This design was run with modified .lib files in place of the original ASAP7 PDK's. Gate delays, capacitances and power were changed (see the excerpt below), so these are not the results of the original ASAP7. The PDK's .lef, .gds and wire RC files are unchanged.

<file path="config.mk">
export PLATFORM = asap7
export DESIGN_NAME = bcd_xs3_serial_conv_flat
export DESIGN_NICKNAME = d
export VERILOG_FILES = /design/src/rtl/bcd_xs3_serial_conv_pkg.sv /design/src/rtl/bcd_xs3_serial_conv_if.sv /design/src/rtl/bcd_xs3_serial_conv_xs3_digit_conv.sv /design/src/rtl/bcd_xs3_serial_conv.sv /design/src/flat_wrapper.sv
export SDC_FILE = /design/constraint.sdc
export NUM_CORES = 1
export LEC_CHECK = 0
export BC_NLDM_LIB_FILES = /design/modified/asap7sc7p5t_AO_RVT_FF_nldm_211120.lib /design/modified/asap7sc7p5t_INVBUF_RVT_FF_nldm_220122.lib /design/modified/asap7sc7p5t_OA_RVT_FF_nldm_211120.lib /design/modified/asap7sc7p5t_SIMPLE_RVT_FF_nldm_211120.lib /design/modified/asap7sc7p5t_SEQ_RVT_FF_nldm_220123.lib
export BUFFER_PORTS_ARGS = -buffer_cell BUFx2_ASAP7_75t_R
export CORE_MARGIN = 2.5
export CORE_UTILIZATION = 59
export CORNER = BC
export DETAILED_ROUTE_END_ITERATION = 8
export PLACE_DENSITY = 0.86
export SYNTH_ARGS = -nofsm -noshare
export SYNTH_HDL_FRONTEND = slang
export SYNTH_SLANG_ARGS = --single-unit
</file>
<file path="constraint.sdc">
# times in ps, capacitances in fF
create_clock -name clk -period 430 [get_ports clk]
set_clock_uncertainty 10 [all_clocks]
set_input_delay 86 -clock clk [delete_from_list [all_inputs] [get_ports clk]]
set_output_delay 86 -clock clk [all_outputs]
set_load 5 [all_outputs]
</file>
<file path="src/rtl/bcd_xs3_serial_conv_pkg.sv">
// Shared constants and FSM state type for the serial BCD <-> excess-3 converter.
package bcd_pkg;

    localparam logic [3:0] XS3_OFFSET = 4'd3;
    localparam logic [3:0] BCD_MAX    = 4'd9;
    localparam logic [3:0] XS3_MIN    = 4'd3;
    localparam logic [3:0] XS3_MAX    = 4'd12;

    typedef enum logic [1:0] {
        IDLE = 2'd0,
        CONV = 2'd1,
        DONE = 2'd2
    } state_t;

endpackage

</file>
<file path="src/rtl/bcd_xs3_serial_conv_if.sv">
// Word-level handshake bundle: input word channel plus converted output channel.
interface bcd_xs3_serial_conv_if #(
    parameter int DIGITS = 4
);
    logic                  in_valid;
    logic                  in_ready;
    logic                  dir;
    logic [4*DIGITS-1:0]   in_data;
    logic                  out_valid;
    logic                  out_ready;
    logic [4*DIGITS-1:0]   out_data;
    logic [DIGITS-1:0]     digit_err;
    logic                  err;

    // Converter side
    modport slave (
        input  in_valid, dir, in_data, out_ready,
        output in_ready, out_valid, out_data, digit_err, err
    );

    // Source/sink side
    modport master (
        output in_valid, dir, in_data, out_ready,
        input  in_ready, out_valid, out_data, digit_err, err
    );
endinterface

</file>
<file path="src/rtl/bcd_xs3_serial_conv_xs3_digit_conv.sv">
// Single-digit BCD <-> XS3 converter. With ERR_DETECT_EN, invalid codes pass
// through unchanged and are flagged; otherwise every code is converted mod 16.
module xs3_digit_conv
    import bcd_pkg::*;
(
    input  logic [3:0] digit_i,
    input  logic       dir_i,
    output logic [3:0] result_o,
    output logic       invalid_o
);

    logic [3:0] conv;

    always_comb begin
        conv = dir_i ? (digit_i - XS3_OFFSET) : (digit_i + XS3_OFFSET);
`ifdef ERR_DETECT_EN
        invalid_o = dir_i ? ((digit_i < XS3_MIN) || (digit_i > XS3_MAX))
                          : (digit_i > BCD_MAX);
        result_o  = invalid_o ? digit_i : conv;
`else
        invalid_o = 1'b0;
        result_o  = conv;
`endif
    end

endmodule

</file>
<file path="src/rtl/bcd_xs3_serial_conv.sv">
// Serial BCD <-> XS3 word converter: one digit per cycle, digit 0 first.
// Optional invalid-code detection is enabled by defining ERR_DETECT_EN.
module bcd_xs3_serial_conv
    import bcd_pkg::*;
#(
    parameter int DIGITS = 4
) (
    input  logic                  clk,
    input  logic                  rst_n,
    bcd_xs3_serial_conv_if.slave  bus
);

    localparam int IDX_W = (DIGITS > 1) ? $clog2(DIGITS) : 1;
    localparam logic [IDX_W-1:0] LAST_IDX = IDX_W'(DIGITS - 1);

    state_t               state_q, state_d;
    logic [IDX_W-1:0]     idx_q, idx_d;
    logic [4*DIGITS-1:0]  data_in_q, data_in_d;
    logic                 dir_q, dir_d;
    logic [4*DIGITS-1:0]  out_data_q, out_data_d;
    logic [DIGITS-1:0]    digit_err_q, digit_err_d;
    logic                 out_valid_q, out_valid_d;

    logic [3:0]           conv_result;
    logic                 conv_invalid;

    xs3_digit_conv u_digit (
        .digit_i   (data_in_q[idx_q*4 +: 4]),
        .dir_i     (dir_q),
        .result_o  (conv_result),
        .invalid_o (conv_invalid)
    );

    always_ff @(posedge clk) begin
        if (!rst_n) begin
            state_q     <= IDLE;
            idx_q       <= '0;
            data_in_q   <= '0;
            dir_q       <= 1'b0;
            out_data_q  <= '0;
            digit_err_q <= '0;
            out_valid_q <= 1'b0;
        end else begin
            state_q     <= state_d;
            idx_q       <= idx_d;
            data_in_q   <= data_in_d;
            dir_q       <= dir_d;
            out_data_q  <= out_data_d;
            digit_err_q <= digit_err_d;
            out_valid_q <= out_valid_d;
        end
    end

    always_comb begin
        state_d     = state_q;
        idx_d       = idx_q;
        data_in_d   = data_in_q;
        dir_d       = dir_q;
        out_data_d  = out_data_q;
        digit_err_d = digit_err_q;
        out_valid_d = out_valid_q;

        unique case (state_q)
            IDLE: begin
                if (bus.in_valid) begin
                    data_in_d   = bus.in_data;
                    dir_d       = bus.dir;
                    idx_d       = '0;
                    digit_err_d = '0;
                    state_d     = CONV;
                end
            end
            CONV: begin
                out_data_d[idx_q*4 +: 4] = conv_result;
                digit_err_d[idx_q]       = conv_invalid;
                if (idx_q == LAST_IDX) begin
                    idx_d       = '0;
                    out_valid_d = 1'b1;
                    state_d     = DONE;
                end else begin
                    idx_d = idx_q + IDX_W'(1);
                end
            end
            DONE: begin
                // Returning to IDLE first guarantees no accept on the output-transfer cycle.
                if (bus.out_ready) begin
                    out_valid_d = 1'b0;
                    state_d     = IDLE;
                end
            end
            default: state_d = IDLE;
        endcase
    end

    assign bus.in_ready  = (state_q == IDLE);
    assign bus.out_valid = out_valid_q;
    assign bus.out_data  = out_data_q;
    assign bus.digit_err = digit_err_q;
    assign bus.err       = |digit_err_q;

endmodule

</file>
<file path="src/flat_wrapper.sv">
// flat-port wrapper written by rule: the top's interface ports become plain ports
module bcd_xs3_serial_conv_flat import bcd_pkg::*;
#(
    parameter int DIGITS = 4
)
  (clk, rst_n, bus_in_valid, bus_dir, bus_in_data, bus_out_ready, bus_in_ready, bus_out_valid, bus_out_data, bus_digit_err, bus_err);
  bcd_xs3_serial_conv_if #(.DIGITS(DIGITS)) bus_i ();
  input  logic clk;
  input  logic rst_n;
  input wire logic [$bits(bus_i.in_valid)-1:0] bus_in_valid;
  input wire logic [$bits(bus_i.dir)-1:0] bus_dir;
  input wire logic [$bits(bus_i.in_data)-1:0] bus_in_data;
  input wire logic [$bits(bus_i.out_ready)-1:0] bus_out_ready;
  output wire logic [$bits(bus_i.in_ready)-1:0] bus_in_ready;
  output wire logic [$bits(bus_i.out_valid)-1:0] bus_out_valid;
  output wire logic [$bits(bus_i.out_data)-1:0] bus_out_data;
  output wire logic [$bits(bus_i.digit_err)-1:0] bus_digit_err;
  output wire logic [$bits(bus_i.err)-1:0] bus_err;
  assign bus_i.in_valid = bus_in_valid;
  assign bus_i.dir = bus_dir;
  assign bus_i.in_data = bus_in_data;
  assign bus_i.out_ready = bus_out_ready;
  assign bus_in_ready = bus_i.in_ready;
  assign bus_out_valid = bus_i.out_valid;
  assign bus_out_data = bus_i.out_data;
  assign bus_digit_err = bus_i.digit_err;
  assign bus_err = bus_i.err;
  bcd_xs3_serial_conv #(.DIGITS(DIGITS)) u_core (.clk(clk), .rst_n(rst_n), .bus(bus_i));
endmodule
</file>
<file path="asap7_excerpts/config.mk">
# Excerpt of asap7/config.mk
# The design's config.mk overrides what is set with ?=.
export DONT_USE_CELLS          = *x1p*_ASAP7* *xp*_ASAP7*
export DONT_USE_CELLS          += SDF* ICG*
export MIN_ROUTING_LAYER       ?= M2
export MIN_CLK_ROUTING_LAYER   ?= M4
export MAX_ROUTING_LAYER       ?= M7
</file>
<file path="asap7_excerpts/tech.lef">
# Excerpt of asap7/lef/asap7_tech_1x_201209.lef
LAYER M2
  TYPE ROUTING ;
  DIRECTION HORIZONTAL ;
  WIDTH 0.018 ;
  PITCH 0.045 0.036 ;
END M2
LAYER M3
  TYPE ROUTING ;
  DIRECTION VERTICAL ;
  PITCH 0.036 ;
  WIDTH 0.018 ;
END M3
LAYER M4
  TYPE ROUTING ;
  DIRECTION HORIZONTAL ;
  PITCH 0.048 ;
  WIDTH 0.024 ;
END M4
LAYER M5
  TYPE ROUTING ;
  DIRECTION VERTICAL ;
  PITCH 0.048 ;
  WIDTH 0.024 ;
END M5
LAYER M6
  TYPE ROUTING ;
  DIRECTION HORIZONTAL ;
  PITCH 0.064 ;
  WIDTH 0.032 ;
END M6
LAYER M7
  TYPE ROUTING ;
  DIRECTION VERTICAL ;
  PITCH 0.064 ;
  WIDTH 0.032 ;
  TYPE ROUTING ;
  DIRECTION VERTICAL ;
END M7
# Excerpt of asap7/lef/asap7sc7p5t_28_R_1x_220121a.lef
SITE asap7sc7p5t
  CLASS CORE ;
  SIZE 0.054 BY 0.270 ;
END asap7sc7p5t
</file>
<file path="asap7_excerpts/setRC.tcl">
# Excerpt of asap7/setRC.tcl
# Resistance in kohm and capacitance in fF, per um of wire. Final timing uses extracted values instead.
set_layer_rc -layer M2 -resistance 4.62311E-02 -capacitance 1.84542E-01
set_layer_rc -layer M3 -resistance 3.63251E-02 -capacitance 1.53955E-01
set_layer_rc -layer M4 -resistance 2.03083E-02 -capacitance 1.89434E-01
set_layer_rc -layer M5 -resistance 1.93005E-02 -capacitance 1.71593E-01
set_layer_rc -layer M6 -resistance 1.18619E-02 -capacitance 1.76146E-01
set_layer_rc -layer M7 -resistance 1.25311E-02 -capacitance 1.47030E-01
set_wire_rc -signal -resistance 3.23151E-02 -capacitance 1.73323E-01
set_wire_rc -clock -resistance 5.13971E-02 -capacitance 1.44549E-01
</file>
<file path="asap7_excerpts/modified/cells.lib">
/* Modified .lib (not the original ASAP7 values) */
/* Excerpt of the modified library that the flow read. It holds, for a selection of cell families,
   the type with the most total area after synthesis (run 1). Some cells of the worst setup path
   after layout (run 1) are included. Some of that path's arcs have their delay table, with only the
   index points near the path's slews and loads. Of an arc's conditions, only those that set its
   delay on the path are kept. The other tables are samples, cut to their first index points. Units
   and nominal conditions, the same in each file, are given once. Everything else is left out. */
/* /design/modified/asap7sc7p5t_AO_RVT_FF_nldm_211120.lib (modified) */
library (asap7sc7p5t_AO_RVT_FF_nldm_211120) {
  delay_model : table_lookup;
  capacitive_load_unit (1,ff);
  leakage_power_unit : "1pW";
  time_unit : "1ps";
  voltage_unit : "1V";
  input_threshold_pct_fall : 50;
  input_threshold_pct_rise : 50;
  nom_voltage : 0.77;
  output_threshold_pct_fall : 50;
  output_threshold_pct_rise : 50;
  slew_lower_threshold_pct_fall : 10;
  slew_lower_threshold_pct_rise : 10;
  slew_upper_threshold_pct_fall : 90;
  slew_upper_threshold_pct_rise : 90;
  lu_table_template (delay_template_7x7_x1) {
    variable_1 : input_net_transition;
    variable_2 : total_output_net_capacitance;
  }
  cell (AO21x1_ASAP7_75t_R) {
    area : 0.08748;
    leakage_power () {
      value : 69.7128;
    }
    pin (Y) {
      direction : output;
      function : "(A1 * A2) + (B)";
      timing () {
        related_pin : "A1";
        timing_sense : positive_unate;
        timing_type : combinational;
        cell_rise (delay_template_7x7_x1) {
          index_1 ("5, 10");
          index_2 ("0.72, 1.44");
          values ( \
            "10.8288, 12.8265", \
            "11.5999, 13.6008" \
          );
        }
      }
    }
    pin (A1) {
      direction : input;
      capacitance : 0.657208;
    }
    pin (A2) {
      direction : input;
      capacitance : 0.672223;
    }
    pin (B) {
      direction : input;
      capacitance : 0.672531;
    }
  }
}
/* /design/modified/asap7sc7p5t_INVBUF_RVT_FF_nldm_220122.lib (modified) */
library (asap7sc7p5t_INVBUF_RVT_FF_nldm_211120) {
  lu_table_template (delay_template_7x7_x1) {
    variable_1 : input_net_transition;
    variable_2 : total_output_net_capacitance;
  }
  cell (BUFx2_ASAP7_75t_R) {
    area : 0.0729;
    leakage_power () {
      value : 59.1454;
    }
    pin (Y) {
      direction : output;
      function : "A";
      timing () {
        related_pin : "A";
        timing_sense : positive_unate;
        timing_type : combinational;
        cell_rise (delay_template_7x7_x1) {
          index_1 ("5, 10");
          index_2 ("1.44, 2.88, 5.76");
          values ( \
            "19.3778, 22.8702, 29.0628", \
            "21.7063, 25.1897, 31.3861" \
          );
        }
      }
    }
    pin (A) {
      direction : input;
      capacitance : 0.594353;
    }
  }
  cell (INVx1_ASAP7_75t_R) {
    area : 0.04374;
    leakage_power () {
      value : 22.8313;
    }
    pin (Y) {
      direction : output;
      function : "!A";
      timing () {
        related_pin : "A";
        timing_sense : negative_unate;
        timing_type : combinational;
        cell_fall (delay_template_7x7_x1) {
          index_1 ("80, 160");
          index_2 ("5.76, 11.52");
          values ( \
            "46.315, 68.9455", \
            "59.5968, 90.2699" \
          );
        }
      }
    }
    pin (A) {
      direction : input;
      capacitance : 0.635856;
    }
  }
}
/* /design/modified/asap7sc7p5t_OA_RVT_FF_nldm_211120.lib (modified) */
library (asap7sc7p5t_OA_RVT_FF_nldm_211120) {
  lu_table_template (delay_template_7x7_x1) {
    variable_1 : input_net_transition;
    variable_2 : total_output_net_capacitance;
  }
  power_lut_template (power_template_7x7_x1) {
    variable_1 : input_transition_time;
    variable_2 : total_output_net_capacitance;
  }
  cell (OA211x2_ASAP7_75t_R) {
    area : 0.11664;
    leakage_power () {
      value : 56.0337;
    }
    pin (Y) {
      direction : output;
      function : "(A1 * B * C) + (A2 * B * C)";
      timing () {
        related_pin : "B";
        timing_sense : positive_unate;
        timing_type : combinational;
        when : "(A1 * !A2 * C)";
        cell_rise (delay_template_7x7_x1) {
          index_1 ("20, 40, 80");
          index_2 ("1.44, 2.88");
          values ( \
            "18.9746, 21.3307", \
            "21.714, 24.0902", \
            "25.5619, 28.0174" \
          );
        }
      }
      internal_power () {
        related_pin : "C";
        when : "(!A1 * A2 * B)";
        rise_power (power_template_7x7_x1) {
          index_1 ("5, 10, 20");
          index_2 ("1.44, 2.88");
          values ( \
            "0.297501, 0.305279", \
            "0.294742, 0.302257", \
            "0.291318, 0.297666" \
          );
        }
      }
    }
    pin (A1) {
      direction : input;
      capacitance : 0.692692;
    }
    pin (A2) {
      direction : input;
      capacitance : 0.730136;
    }
    pin (B) {
      direction : input;
      capacitance : 0.559382;
    }
    pin (C) {
      direction : input;
      capacitance : 0.572494;
    }
  }
}
/* /design/modified/asap7sc7p5t_SIMPLE_RVT_FF_nldm_211120.lib (modified) */
library (asap7sc7p5t_SIMPLE_RVT_FF_nldm_250407) {
  lu_table_template (delay_template_7x7) {
    variable_1 : input_net_transition;
    variable_2 : total_output_net_capacitance;
  }
  power_lut_template (power_template_7x7) {
    variable_1 : input_transition_time;
    variable_2 : total_output_net_capacitance;
  }
  cell (AND4x1_ASAP7_75t_R) {
    area : 0.10206;
    cell_leakage_power : 50.5047;
    leakage_power () {
      value : 50.5047;
    }
    pin (Y) {
      direction : output;
      function : "(A * B * C * D)";
      timing () {
        related_pin : "A";
        timing_sense : positive_unate;
        timing_type : combinational;
        cell_rise (delay_template_7x7) {
          index_1 ("5, 10, 20");
          index_2 ("0.72, 1.44, 2.88");
          values ( \
            "15.9888, 18.4125, 22.4809", \
            "16.9612, 19.3838, 23.442", \
            "19.1378, 21.5494, 25.5954" \
          );
        }
      }
    }
    pin (A) {
      direction : input;
      capacitance : 0.611559;
    }
    pin (B) {
      direction : input;
      capacitance : 0.570889;
    }
    pin (C) {
      direction : input;
      capacitance : 0.569263;
    }
    pin (D) {
      direction : input;
      capacitance : 0.585952;
    }
  }
  cell (FAx1_ASAP7_75t_R) {
    area : 0.20412;
    cell_leakage_power : 74.1693;
    leakage_power () {
      value : 74.1693;
    }
    pin (CON) {
      direction : output;
      function : "(!A * !B) + (!A * !CI) + (!B * !CI)";
      timing () {
        related_pin : "A";
        timing_sense : negative_unate;
        timing_type : combinational;
        cell_rise (delay_template_7x7) {
          index_1 ("5, 10, 20");
          index_2 ("0.72, 1.44, 2.88");
          values ( \
            "17.6981, 22.4608, 31.8814", \
            "19.4045, 24.1832, 33.6318", \
            "22.526, 27.3045, 36.7769" \
          );
        }
      }
    }
    pin (SN) {
      direction : output;
      function : "(A * B * !CI) + (A * !B * CI) + (!A * B * CI) + (!A * !B * !CI)";
    }
    pin (A) {
      direction : input;
      capacitance : 1.75722;
    }
    pin (B) {
      direction : input;
      capacitance : 1.9281;
    }
    pin (CI) {
      direction : input;
      capacitance : 1.42011;
    }
  }
  cell (NAND2x1_ASAP7_75t_R) {
    area : 0.08748;
    cell_leakage_power : 34.3207;
    leakage_power () {
      value : 34.3207;
    }
    pin (Y) {
      direction : output;
      function : "(!A) + (!B)";
      timing () {
        related_pin : "B";
        timing_sense : negative_unate;
        timing_type : combinational;
        cell_rise (delay_template_7x7) {
          index_1 ("20, 40, 80");
          index_2 ("0.72, 1.44");
          values ( \
            "12.8591, 16.4352", \
            "17.062, 21.7472", \
            "23.3595, 29.5286" \
          );
        }
      }
      internal_power () {
        related_pin : "B";
        rise_power (power_template_7x7) {
          index_1 ("5, 10, 20");
          index_2 ("0.72, 1.44");
          values ( \
            "0.354819, 0.387932", \
            "0.323616, 0.352345", \
            "0.312585, 0.329771" \
          );
        }
      }
    }
    pin (A) {
      direction : input;
      capacitance : 1.0574;
    }
    pin (B) {
      direction : input;
      capacitance : 1.05894;
    }
  }
  cell (NOR2x1_ASAP7_75t_R) {
    area : 0.08748;
    cell_leakage_power : 33.4872;
    leakage_power () {
      value : 33.4872;
    }
    pin (Y) {
      direction : output;
      function : "(!A * !B)";
      timing () {
        related_pin : "A";
        timing_sense : negative_unate;
        timing_type : combinational;
        cell_rise (delay_template_7x7) {
          index_1 ("5, 10");
          index_2 ("0.72, 1.44, 2.88");
          values ( \
            "5.83477, 7.45926, 10.6366", \
            "6.88282, 8.55916, 11.7524" \
          );
        }
      }
    }
    pin (A) {
      direction : input;
      capacitance : 0.958707;
    }
    pin (B) {
      direction : input;
      capacitance : 0.971687;
    }
  }
  cell (OR4x1_ASAP7_75t_R) {
    area : 0.10206;
    cell_leakage_power : 70.3388;
    leakage_power () {
      value : 70.3388;
    }
    pin (Y) {
      direction : output;
      function : "(A) + (B) + (C) + (D)";
      timing () {
        related_pin : "C";
        timing_sense : positive_unate;
        timing_type : combinational;
        cell_fall (delay_template_7x7) {
          index_1 ("20, 40, 80");
          index_2 ("2.88, 5.76, 11.52, 23.04");
          values ( \
            "49.3457, 60.4407, 80.2099, 117.934", \
            "53.7452, 64.9582, 84.7734, 122.503", \
            "60.5732, 72.0174, 92.2141, 130.162" \
          );
        }
      }
    }
    pin (A) {
      direction : input;
      capacitance : 0.801455;
    }
    pin (B) {
      direction : input;
      capacitance : 0.748647;
    }
    pin (C) {
      direction : input;
      capacitance : 0.747047;
    }
    pin (D) {
      direction : input;
      capacitance : 0.76914;
    }
  }
  cell (XNOR2x2_ASAP7_75t_R) {
    area : 0.16038;
    cell_leakage_power : 87.9881;
    leakage_power () {
      value : 87.9881;
    }
    pin (Y) {
      direction : output;
      function : "(A * B) + (!A * !B)";
      timing () {
        related_pin : "A";
        timing_sense : non_unate;
        timing_type : combinational;
        cell_rise (delay_template_7x7) {
          index_1 ("5, 10, 20");
          index_2 ("1.44, 2.88");
          values ( \
            "18.6618, 20.7024", \
            "19.7016, 21.7472", \
            "21.5216, 23.5645" \
          );
        }
      }
    }
    pin (A) {
      direction : input;
      capacitance : 1.11471;
    }
    pin (B) {
      direction : input;
      capacitance : 1.04477;
    }
  }
}
/* /design/modified/asap7sc7p5t_SEQ_RVT_FF_nldm_220123.lib (modified) */
library (asap7sc7p5t_SEQ_RVT_FF_nldm_220123) {
  lu_table_template (delay_template_7x7) {
    variable_1 : input_net_transition;
    variable_2 : total_output_net_capacitance;
  }
  power_lut_template (passive_power_template_7x1) {
    variable_1 : input_transition_time;
  }
  cell (DFFHQNx1_ASAP7_75t_R) {
    area : 0.2916;
    leakage_power () {
      value : 122.065;
    }
    pin (QN) {
      direction : output;
      function : "IQN";
      timing () {
        related_pin : "CLK";
        timing_sense : non_unate;
        timing_type : rising_edge;
        cell_rise (delay_template_7x7) {
          index_1 ("20, 40, 80");
          index_2 ("23.04, 46.08");
          values ( \
            "85.806, 136.455", \
            "88.9249, 139.566", \
            "92.9804, 143.621" \
          );
        }
      }
    }
    pin (CLK) {
      direction : input;
      capacitance : 0.610752;
      internal_power () {
        when : "(!D * !QN)";
        fall_power (passive_power_template_7x1) {
          index_1 ("5, 10");
          values ( \
            "0.956219, 0.9485" \
          );
        }
      }
    }
    pin (D) {
      direction : input;
      capacitance : 0.726979;
    }
    ff (IQN,IQNN) {
      clocked_on : "CLK";
      next_state : "!D";
    }
  }
}
</file>
Results with the modified .lib:
After elaboration in Yosys (flattened, before gate mapping)
Cells that the tools add are included.
W data, S select, Z words.
- muxes and demuxes: 16
- shift-type cells: 3
- equality and inequality tests: 6
- $lt $le $gt $ge: 2
- add/sub/neg operators: 4
- reduce and logical (&&, ||, !) cells: 9
- bitwise operators: 2
- operator list (cell ; number):
    $neg A4 Y34 ; 1
    $shift A4 B34 Y16 const A ; 1
    $shiftx A4 B34 Y16 ; 1
    $bwmux W16 ; 1
    $shiftx A16 B5 Y4 ; 1
    $mux W2 ; 5
    $mux W4 ; 2
    $pmux W4 S2 ; 1
    $pmux W2 S3 ; 1
    $reduce_and A3 Y1 ; 2
    $add A4 B2 Y4 const B ; 1
    $and A4 B4 Y4 ; 1
    $eq A2 B2 Y1 const B ; 2
    $ne A2 B2 Y1 const B ; 2
    $not A4 Y4 ; 1
    $pmux W2 S2 ; 1
    $reduce_and A2 Y1 ; 2
    $reduce_bool A2 Y1 ; 2
    $reduce_or A4 Y1 ; 1
    $sub A4 B2 Y4 const B ; 1
    $lt A2 B3 Y1 const B ; 1
    $mux W1 ; 3
    $add A2 B1 Y2 const B ; 1
    $demux W1 S2 ; 1
    6 further kinds ; 6
- register bits after elaboration: 42
- output and inout port bits: 23
- bits of input ports: 21
- logic and storage cells: 49

Longest topological paths before layout
Gate-level depths: netlist (run 1).
- depth after elaboration: 7
- gate-level depth with buffers: 9
- mapped depth without buffers: 8

Modules after synthesis
A second synthesis (run 1) with hierarchy kept.
- cells, all modules: 229
- area, all modules: 28.679 um^2
- by module, submodules not included (module ; sequential area each (um^2) ; times used ; area an instance (um^2) ; cells each):
    bcd_xs3_serial_conv ; 12.247 ; 1 ; 27.381 ; 217
    xs3_digit_conv ; 0.000 ; 1 ; 1.298 ; 12

Least setup slack after synthesis (run 1)
Ideal clock, no wire load.
- path kind: register to register
- from: register u_core.idx_q[1]
- to: register u_core.out_data_q[10] (netlist: u_core.bus.out_data[10])
- buffers on the path: 2
- setup time: 12.7 ps
- arrival: 219.9 ps
- clock period less this slack: 242.6 ps
- slack: 187.4 ps
- required time: 407.3 ps
- stages on the path, launching flop included: 10
- cell sequence: DFFHQNx1 > BUFx6f > BUFx6f > OA211x2 > NOR2x1 > INVx1 > FAx1 > XNOR2x2 > XNOR2x2 > OA211x2
- longest elaborated chain between the ends: 5
- elaborated cells between the ends (all ways): 8
- classes of those cells: add/sub (3); shift (3); mux (2)
- ends and longest elaborated chain (item ; RTL line ; text):
    from (decl) ; bcd_xs3_serial_conv.sv:17 ; logic [IDX_W-1:0] idx_q, idx_d;
    from (signal assigned) ; bcd_xs3_serial_conv.sv:45 ; idx_q <= idx_d;
    $shiftx A16 B5 Y4 ; bcd_xs3_serial_conv.sv:28 ; .digit_i (data_in_q[idx_q*4 +: 4]),
    $add A4 B2 Y4 or $sub A4 B2 Y4 (tied branches) ; bcd_xs3_serial_conv_xs3_digit_conv.sv:15 ; conv = dir_i ? (digit_i - XS3_OFFSET) : (digit_i + XS3_OFFSET);
    $mux W4 ; bcd_xs3_serial_conv_xs3_digit_conv.sv:15 ;
    $shiftx A4 B34 Y16 ; bcd_xs3_serial_conv.sv:74 ; out_data_d[idx_q*4 +: 4] = conv_result;
    $bwmux W16 * ; bcd_xs3_serial_conv.sv:74 ;
    to (signal assigned) ; bcd_xs3_serial_conv.sv:48 ; out_data_q <= out_data_d;
    to (decl) ; bcd_xs3_serial_conv.sv:20 ; logic [4*DIGITS-1:0] out_data_q, out_data_d;
Mark *: on every way between the ends. The rest lies on a longest branch, timed or not.
A chain may end at the register's enable or synchronous reset.

Worst setup path in the final report (run 1)
- from: register u_core.idx_q[1]
- to: register u_core.out_data_q[4] (netlist: u_core.bus.out_data[4])
Same word-level chain as after synthesis.

Use of the excerpt's cells after synthesis (run 1)
- cells by type (library cell ; number ; area of all instances (um^2)):
    DFFHQNx1 ; 42 ; 12.247
    OA211x2 ; 40 ; 4.666
    NAND2x1 ; 27 ; 2.362
    INVx1 ; 37 ; 1.618
    AO21x1 ; 18 ; 1.575
    BUFx2 ; 10 ; 0.729
    AND4x1 ; 5 ; 0.510
    NOR2x1 ; 4 ; 0.350
    XNOR2x2 ; 2 ; 0.321
    OR4x1 ; 3 ; 0.306
    FAx1 ; 1 ; 0.204
    types not in the excerpt (12) ; 28 ; 2.974
    all cells ; 217 ; 27.862

Slew, load and delay along the final worst setup path (run 1)
Extracted parasitics: loads include the wires, and delays are computed at the effective capacitance, not at the whole load.
- path kind: register to register
- launch clock arrival: 64.3 ps
- arcs (library cell ; pins ; transitions ; wire delay to the input (ps) ; slew at the input (ps) ; load capacitance (fF) ; arc delay (ps) ; arrival at the output (ps)):
    DFFHQNx1 ; CLK->QN ; rise->rise ; 0.0 ; 46.4 ; 24.60 ; 90.0 ; 154.3
    INVx1 ; A->Y ; rise->fall ; 1.4 ; 134.5 ; 5.91 ; 55.9 ; 211.7
    OR4x1 ; C->Y ; fall->fall ; 0.5 ; 75.0 ; 9.10 ; 82.0 ; 294.1
    NAND2x1 ; B->Y ; fall->rise ; 2.0 ; 76.5 ; 0.69 ; 22.5 ; 318.6
    OA211x2 ; B->Y ; rise->rise ; 0.1 ; 24.5 ; 0.91 ; 18.7 ; 337.3
- arrival: 337.4 ps
- required time: 474.1 ps
- slack: 136.7 ps

Results with the modified .lib:
==> flow_summary.json, run 1 <==
{
  "via_count": 1899,
  "vias_per_cell": 6.372,
  "leakage_nw": 13.43,
  "synth_cell_type_count": 23,
  "vdd.ir_drop.worst_mv": 2.157,
  "post_cts_resized": 0,
  "slew_violations": 0,
  "cp-end-kind": "flop",
  "synth.avg_cell_area_um2": 0.1284,
  "htreeDepth": 2,
  "p_total_mw": 0.3610,
  "clk-insertion-delay-late_ps": 65,
  "setup_tns_ps": 0,
  "ios": 44,
  "hold-path-endpoint": "u_core.data_in_q[11]",
  "r2r_slack_ps": 137,
  "initial_core_util": 0.6319,
  "busiest_layer": "M2",
  "setup_ws_ps": 136.7,
  "synthFlopType": "DFFHQNx1",
  "seqPwrFrac": 0.589,
  "rr_worst_depth": 4,
  "cts.sinks": 42,
  "grt-ovfl-total": 0,
  "syn_inst": 217,
  "max_cap_viol_count": 0,
  "synthArstFlopShare": 0,
  "regArea_um2": 12.25,
  "power_density_mw_per_mm2": 11480,
  "synthXorXnorAreaFrac": 0.01727,
  "grt_pass1_wl_um": 786,
  "p_sw_frac": 0.2582,
  "yosysMostFrequentCell": "DFFHQNx1",
  "whs_ps": 31.28,
  "fp.dieArea_um2": 140.9,
  "slowest_stage": "DFFHQNx1",
  "ys_ff_latch": 42,
  "clock_power_share": 0.208,
  "synthTopCellsByCount": "42 x DFFHQNx1, 40 x OA211x2, 37 x INVx1, 27 x NAND2x1, 18 x AO21x1",
  "status": "complete, no violations",
  "finalNetCount": 272,
  "dp.cells": 291,
  "max_freq_mhz": 3410,
  "max_stage_delay_ps": 90,
  "layout-drive-gt1-share": 0.4080,
  "internal_power_mw": 0.2677,
  "drt_pass1_iterations": 3,
  "synth-simple-area-share": 0.1638,
  "tightestPinTransition_ps": 224.4,
  "syn_area_um2": 27.86,
  "worstPathMaxFanout": 26,
  "synth-compound-area-share": 0.2616,
  "ctsHoldBuffers": 0,
  "synth_fa_ha_area_frac": 0.007326,
  "cts.reportedPaths.clkPinSlew_ps": 47,
  "grt_pass1_vias": 1708,
  "path_cells": "INVx1 -> OR4x1 -> NAND2x1 -> OA211x2",
  "syn-num-nets": 239,
  "yosysWarnings": 1,
  "arrival_ps": 337,
  "synth_comb_area_leader": "compound AO/OA/AOI/OAI gates",
  "rr_startpoint": "u_core.idx_q[1]",
  "coreArea_um2": 44.09,
  "power_switching_mw": 0.09321,
  "r2r_end": "u_core.bus.out_data[4]",
  "cts_buffers": 5,
  "drc": 0,
  "hp-class": "in2reg",
  "drtIter0Drc": 71,
  "syn_to_final_growth_pct": 12.87,
  "synth_area_leaders": "DFFHQNx1 44%, OA211x2 17%, NAND2x1 8.5%",
  "antennaDiodeCount": 0,
  "grt_util_m2": 0.08574,
  "die_h_um": 11.87,
  "nFillCells": 234,
  "instances_no_fill": 298,
  "grtUsageTotal": 0.04314,
  "portBuffers": 43,
  "period_share": 0.6820,
  "slew-limit-headroom": 0.2986,
  "root_buffer": "BUFx2",
  "cts_setup_buffers": 0,
  "rsz0062_at_grt": "false",
  "setup_viol": 0,
  "gp_congestion": 0.4900,
  "synth-seq-area-share": 0.4396,
  "post-route-min-period_ps": 293.3,
  "num_rows": 24,
  "dpl_cell_area_um2": 30.94,
  "combPwrFrac": 0.203,
  "cp-start-kind": "flop",
  "postRouteAntennaNets": 0,
  "crit_type": "reg2reg",
  "m4_usage": 0.02401,
  "min_path_cells": 2,
  "final-hold-violation-count": 0,
  "clockBufferDepth": 2,
  "wl_per_cell_um": 1.691,
  "stdcell_area_um2": 31.45,
  "fin_util": 0.7133,
  "routed_wl_um": 504,
  "cts_tree": "done",
  "worstPathRequired_ps": 474,
  "hpwl_um": 401.8,
  "fp.dieW_um": 11.87,
  "yosysTopAreaCell": "DFFHQNx1",
  "synth_top_area_share": 0.4396,
  "hold_start": "bus_in_data[11]",
  "dp_slack_ps": 133.7,
  "grt_max_degree": 42,
  "globalRoutem3Util": 0.08131,
  "multi_input_area_um2": 12.54
}
critical path, delay by kind of cell, from the launching register on:
family,cells,cell delay [ps]
AND/OR/NAND/NOR,2,104
flip-flops,1,90
buffers and inverters,1,56
AO/OA/AOI/OAI,1,19
flip-flops by register name, indices dropped and copies added (netlist names):
name / count
u_core.bus.digit_err: 4
u_core.bus.out_data: 16
u_core.idx_q: 2
u_core.bus.out_valid: 1
u_core.data_in_q: 16
u_core.state_q: 2
u_core.dir_q: 1
layout make-up:
class                   count  area share
multi-input cells         121      0.3987
flip-flops and latches     42      0.3894
repair buffers             43     0.09968
inverters                  37     0.05146
well taps                  48     0.04451
clock buffers               5     0.01159
clock inverters             2    0.004636
per-layer routing:
metal  up-vias  wire length, um
M4          29               48
M7           -                0
M5           0               36
M1         792                -
M2         979              190
M3          99              228
M6           0                0
worst max-delay path by stage:
stage	endpoint	slack, ps	from
2_1_floorplan	u_core.bus.out_data[10]	187	u_core.idx_q[1]
3_3_place_gp	u_core.data_in_q[4]	138	bus_in_valid
3_5_place_dp	u_core.data_in_q[0]	134	bus_in_valid
4_1_cts	u_core.bus.out_data[4]	137	u_core.idx_q[1]
5_1_grt	u_core.bus.out_data[4]	125	u_core.idx_q[1]
6_report	u_core.bus.out_data[4]	137	u_core.idx_q[1]
placed cells by master, fill, tap and decap left out, drive strengths merged:
master,count
OA21,5
AND3,3
OR4,3
FA,1
OA211,40
AND2,2
XOR2,1
AO21,18
XNOR2,2
OR3,3
NAND2,27
NOR3,1
OR2,2
AO22,1
DFFHQN,42
AOI21,1
NOR2,4
BUF,48
INV,39
AND4,5
OAI22,2
cell families after synthesis:
kind of cell | after synthesis
AO/OA/AOI/OAI | 67
buffers and inverters | 54
AND/OR/NAND/NOR | 50
flip-flops | 42
XOR/XNOR | 3
adder cells (fa/ha/maj) | 1
power by group through the flow:
| stage | Clock [mW] | Combinational [mW] | Sequential, mW |
|---|---|---|---|
| after global placement | 0 | 0.0729 | 0.219 |
| after detailed placement | 0 | 0.0734 | 0.219 |
| after floorplan | 0 | 0.0658 | 0.217 |
| after CTS | 0.0753 | 0.0735 | 0.213 |
| final | 0.0751 | 0.0733 | 0.213 |
| after global routing | 0.0802 | 0.0762 | 0.214 |
(Power assumes the default switching activity.)
==> run 2, diff against run 1 <==
--- a/config.mk
+++ b/config.mk
@@ -8,10 +8,10 @@
 export BC_NLDM_LIB_FILES = /design/modified/asap7sc7p5t_AO_RVT_FF_nldm_211120.lib /design/modified/asap7sc7p5t_INVBUF_RVT_FF_nldm_220122.lib /design/modified/asap7sc7p5t_OA_RVT_FF_nldm_211120.lib /design/modified/asap7sc7p5t_SIMPLE_RVT_FF_nldm_211120.lib /design/modified/asap7sc7p5t_SEQ_RVT_FF_nldm_220123.lib
 export BUFFER_PORTS_ARGS = -buffer_cell BUFx2_ASAP7_75t_R
 export CORE_MARGIN = 2.5
-export CORE_UTILIZATION = 59
+export CORE_UTILIZATION = 55
 export CORNER = BC
 export DETAILED_ROUTE_END_ITERATION = 8
-export PLACE_DENSITY = 0.86
+export PLACE_DENSITY = 0.81
 export SYNTH_ARGS = -nofsm -noshare
 export SYNTH_HDL_FRONTEND = slang
 export SYNTH_SLANG_ARGS = --single-unit
==> constraint.sdc (replaced) <==
# times in ps, capacitances in fF
create_clock -name clk -period 300 [get_ports clk]
set_clock_uncertainty 10 [all_clocks]
set_input_delay 60 -clock clk [delete_from_list [all_inputs] [get_ports clk]]
set_output_delay 60 -clock clk [all_outputs]
set_load 5 [all_outputs]
Results with the modified .lib:
==> flow_summary.json, run 2 (same netlist as run 1, synthesis figures left out) <==
{
  "cts_setup_buffers": 0,
  "combPwrFrac": 0.201,
  "vias_per_cell": 6.243,
  "r2r_slack_ps": 40,
  "status": "complete, no violations",
  "leakage_nw": 13.75,
  "max_cap_viol_count": 0,
  "post-route-min-period_ps": 260.3,
  "layout-drive-gt1-share": 0.4196,
  "p_sw_frac": 0.2528,
  "cts.sinks": 42,
  "slew-limit-headroom": 0.5227,
  "postRouteAntennaNets": 0,
  "grt_pass1_wl_um": 848,
  "rsz0062_at_grt": "false",
  "ios": 44,
  "clk-insertion-delay-late_ps": 63,
  "antennaDiodeCount": 0,
  "grt_max_degree": 42,
  "routed_wl_um": 521,
  "power_switching_mw": 0.1327,
  "wl_m2_um": 209,
  "arrival_ps": 305,
  "cts.reportedPaths.clkPinSlew_ps": 45,
  "via_count": 1904,
  "setup_viol": 0,
  "r2r_end": "u_core.bus.out_data[9]",
  "initial_core_util": 0.5835,
  "layout_common_cells": "48 x BUFx2, 42 x DFFHQNx1, 40 x OA211x2",
  "root_buffer": "BUFx2",
  "cpMostUsedCell": "INVx1",
  "cts_tree": "done",
  "syn_to_final_growth_pct": 14.65,
  "seqPwrFrac": 0.579,
  "drt_pass1_iterations": 4,
  "worstPathRequired_ps": 345,
  "crit_type": "reg2reg",
  "fp.dieArea_um2": 146.8,
  "hpwl_um": 417.8,
  "clock_power_share": 0.220,
  "min_path_cells": 2,
  "wl_per_cell_um": 1.708,
  "finalNetCount": 276,
  "num_rows": 25,
  "post_cts_resized": 0,
  "p_total_mw": 0.5251,
  "grt-ovfl-total": 0,
  "max_freq_mhz": 3842,
  "vdd.ir_drop.worst_mv": 3.634,
  "critical_path.startpoint": "u_core.idx_q[0]",
  "wl_m3_um": 223,
  "worst-path-buf-inv": 3,
  "path_cells": "INVx1 -> OA211x2 -> NOR2x1 -> INVx1 -> FAx1 -> INVx1 -> OA211x2",
  "dpl_cell_area_um2": 31.35,
  "portBuffers": 43,
  "hold_start": "bus_in_data[15]",
  "cp-end-kind": "flop",
  "gp_congestion": 0.5137,
  "internal_power_mw": 0.3924,
  "cts_buffers": 5,
  "htreeDepth": 2,
  "m4_length_um": 50,
  "die_h_um": 12.12,
  "slowest_stage": "DFFHQNx1",
  "hp-class": "in2reg",
  "instances_no_fill": 305,
  "coreArea_um2": 47.75,
  "ctsHoldBuffers": 0,
  "dp.cells": 297,
  "rr_startpoint": "u_core.idx_q[0]",
  "clockBufferDepth": 2,
  "power_density_mw_per_mm2": 16440,
  "fp.dieW_um": 12.12,
  "drtIter0Drc": 40,
  "setup_tns_ps": 0,
  "critPathTopFamily": "buffers and inverters",
  "grtUsageTotal": 0.04340,
  "worstPathMaxFanout": 11,
  "stdcell_area_um2": 31.94,
  "max_stage_delay_ps": 57,
  "cp-start-kind": "flop",
  "layout_commonest_cell": "BUFx2",
  "final-hold-violation-count": 0,
  "rr_worst_depth": 7,
  "nFillCells": 259,
  "drc": 0,
  "slew_violations": 0,
  "hold-path-endpoint": "u_core.data_in_q[15]",
  "tightestPinTransition_ps": 152.8,
  "grt_pass1_vias": 1807,
  "period_share": 0.8675
}
[run 2: area by class of cell]
cell class                 instances  area [um2]  share of cell area
inverter                          37       1.618             0.05066
sequential                        42       12.25              0.3834
clock buffer                       6      0.4666             0.01461
clock inverter                     2      0.1312            0.004108
multi-input combinational        121       12.54              0.3925
timing repair buffer              47       3.485              0.1091
tap                               50       1.458             0.04564
[run 2: worst max path at each step]
stage	end	slack, ps	cells after the start
2_1_floorplan	u_core.bus.out_data[10]	57	9
3_3_place_gp	u_core.bus.out_data[6]	47	8
3_5_place_dp	u_core.bus.out_data[6]	44	8
4_1_cts	u_core.bus.out_data[9]	40	7
5_1_grt	u_core.bus.out_data[9]	29	7
6_report	u_core.bus.out_data[9]	40	7
[run 2: power groups by stage]
stage	Sequential (mW)	Combinational, mW	Clock, mW
after floorplan	0.310	0.0943	0
after global placement	0.314	0.105	0
after detailed placement	0.314	0.106	0
after CTS	0.304	0.106	0.116
after global routing	0.306	0.110	0.123
final	0.304	0.105	0.115
[run 2: through the flow]
step / hold WS [ps] / setup WS [ps] / util
floorplan: 29.12 / 57.36 / -
global placement: 29.55 / 47.15 / 0.6565
detailed placement: 29.54 / 43.81 / 0.6565
CTS: 5.847 / 39.80 / 0.6690
global route: 2.136 / 29.36 / 0.6690
finish: 7.201 / 39.74 / 0.6690
[run 2: worst register-to-register path, delay by kind of cell, from the launching register on]
family / cells / stage delay, ps
flip-flops: 1 / 57
AO/OA/AOI/OAI: 2 / 57
buffers and inverters: 3 / 71
adder cells (fa/ha/maj): 1 / 44
AND/OR/NAND/NOR: 1 / 13
[run 2: routing by layer]
| metal | global-route usage | part of all wire |
|---|---|---|
| M7 | 0 | 0 |
| M3 | 0.07633 | 0.43 |
| M5 | 0.02167 | 0.073 |
| M2 | 0.09093 | 0.40 |
| M4 | 0.02446 | 0.096 |
| M6 | 0 | 0 |
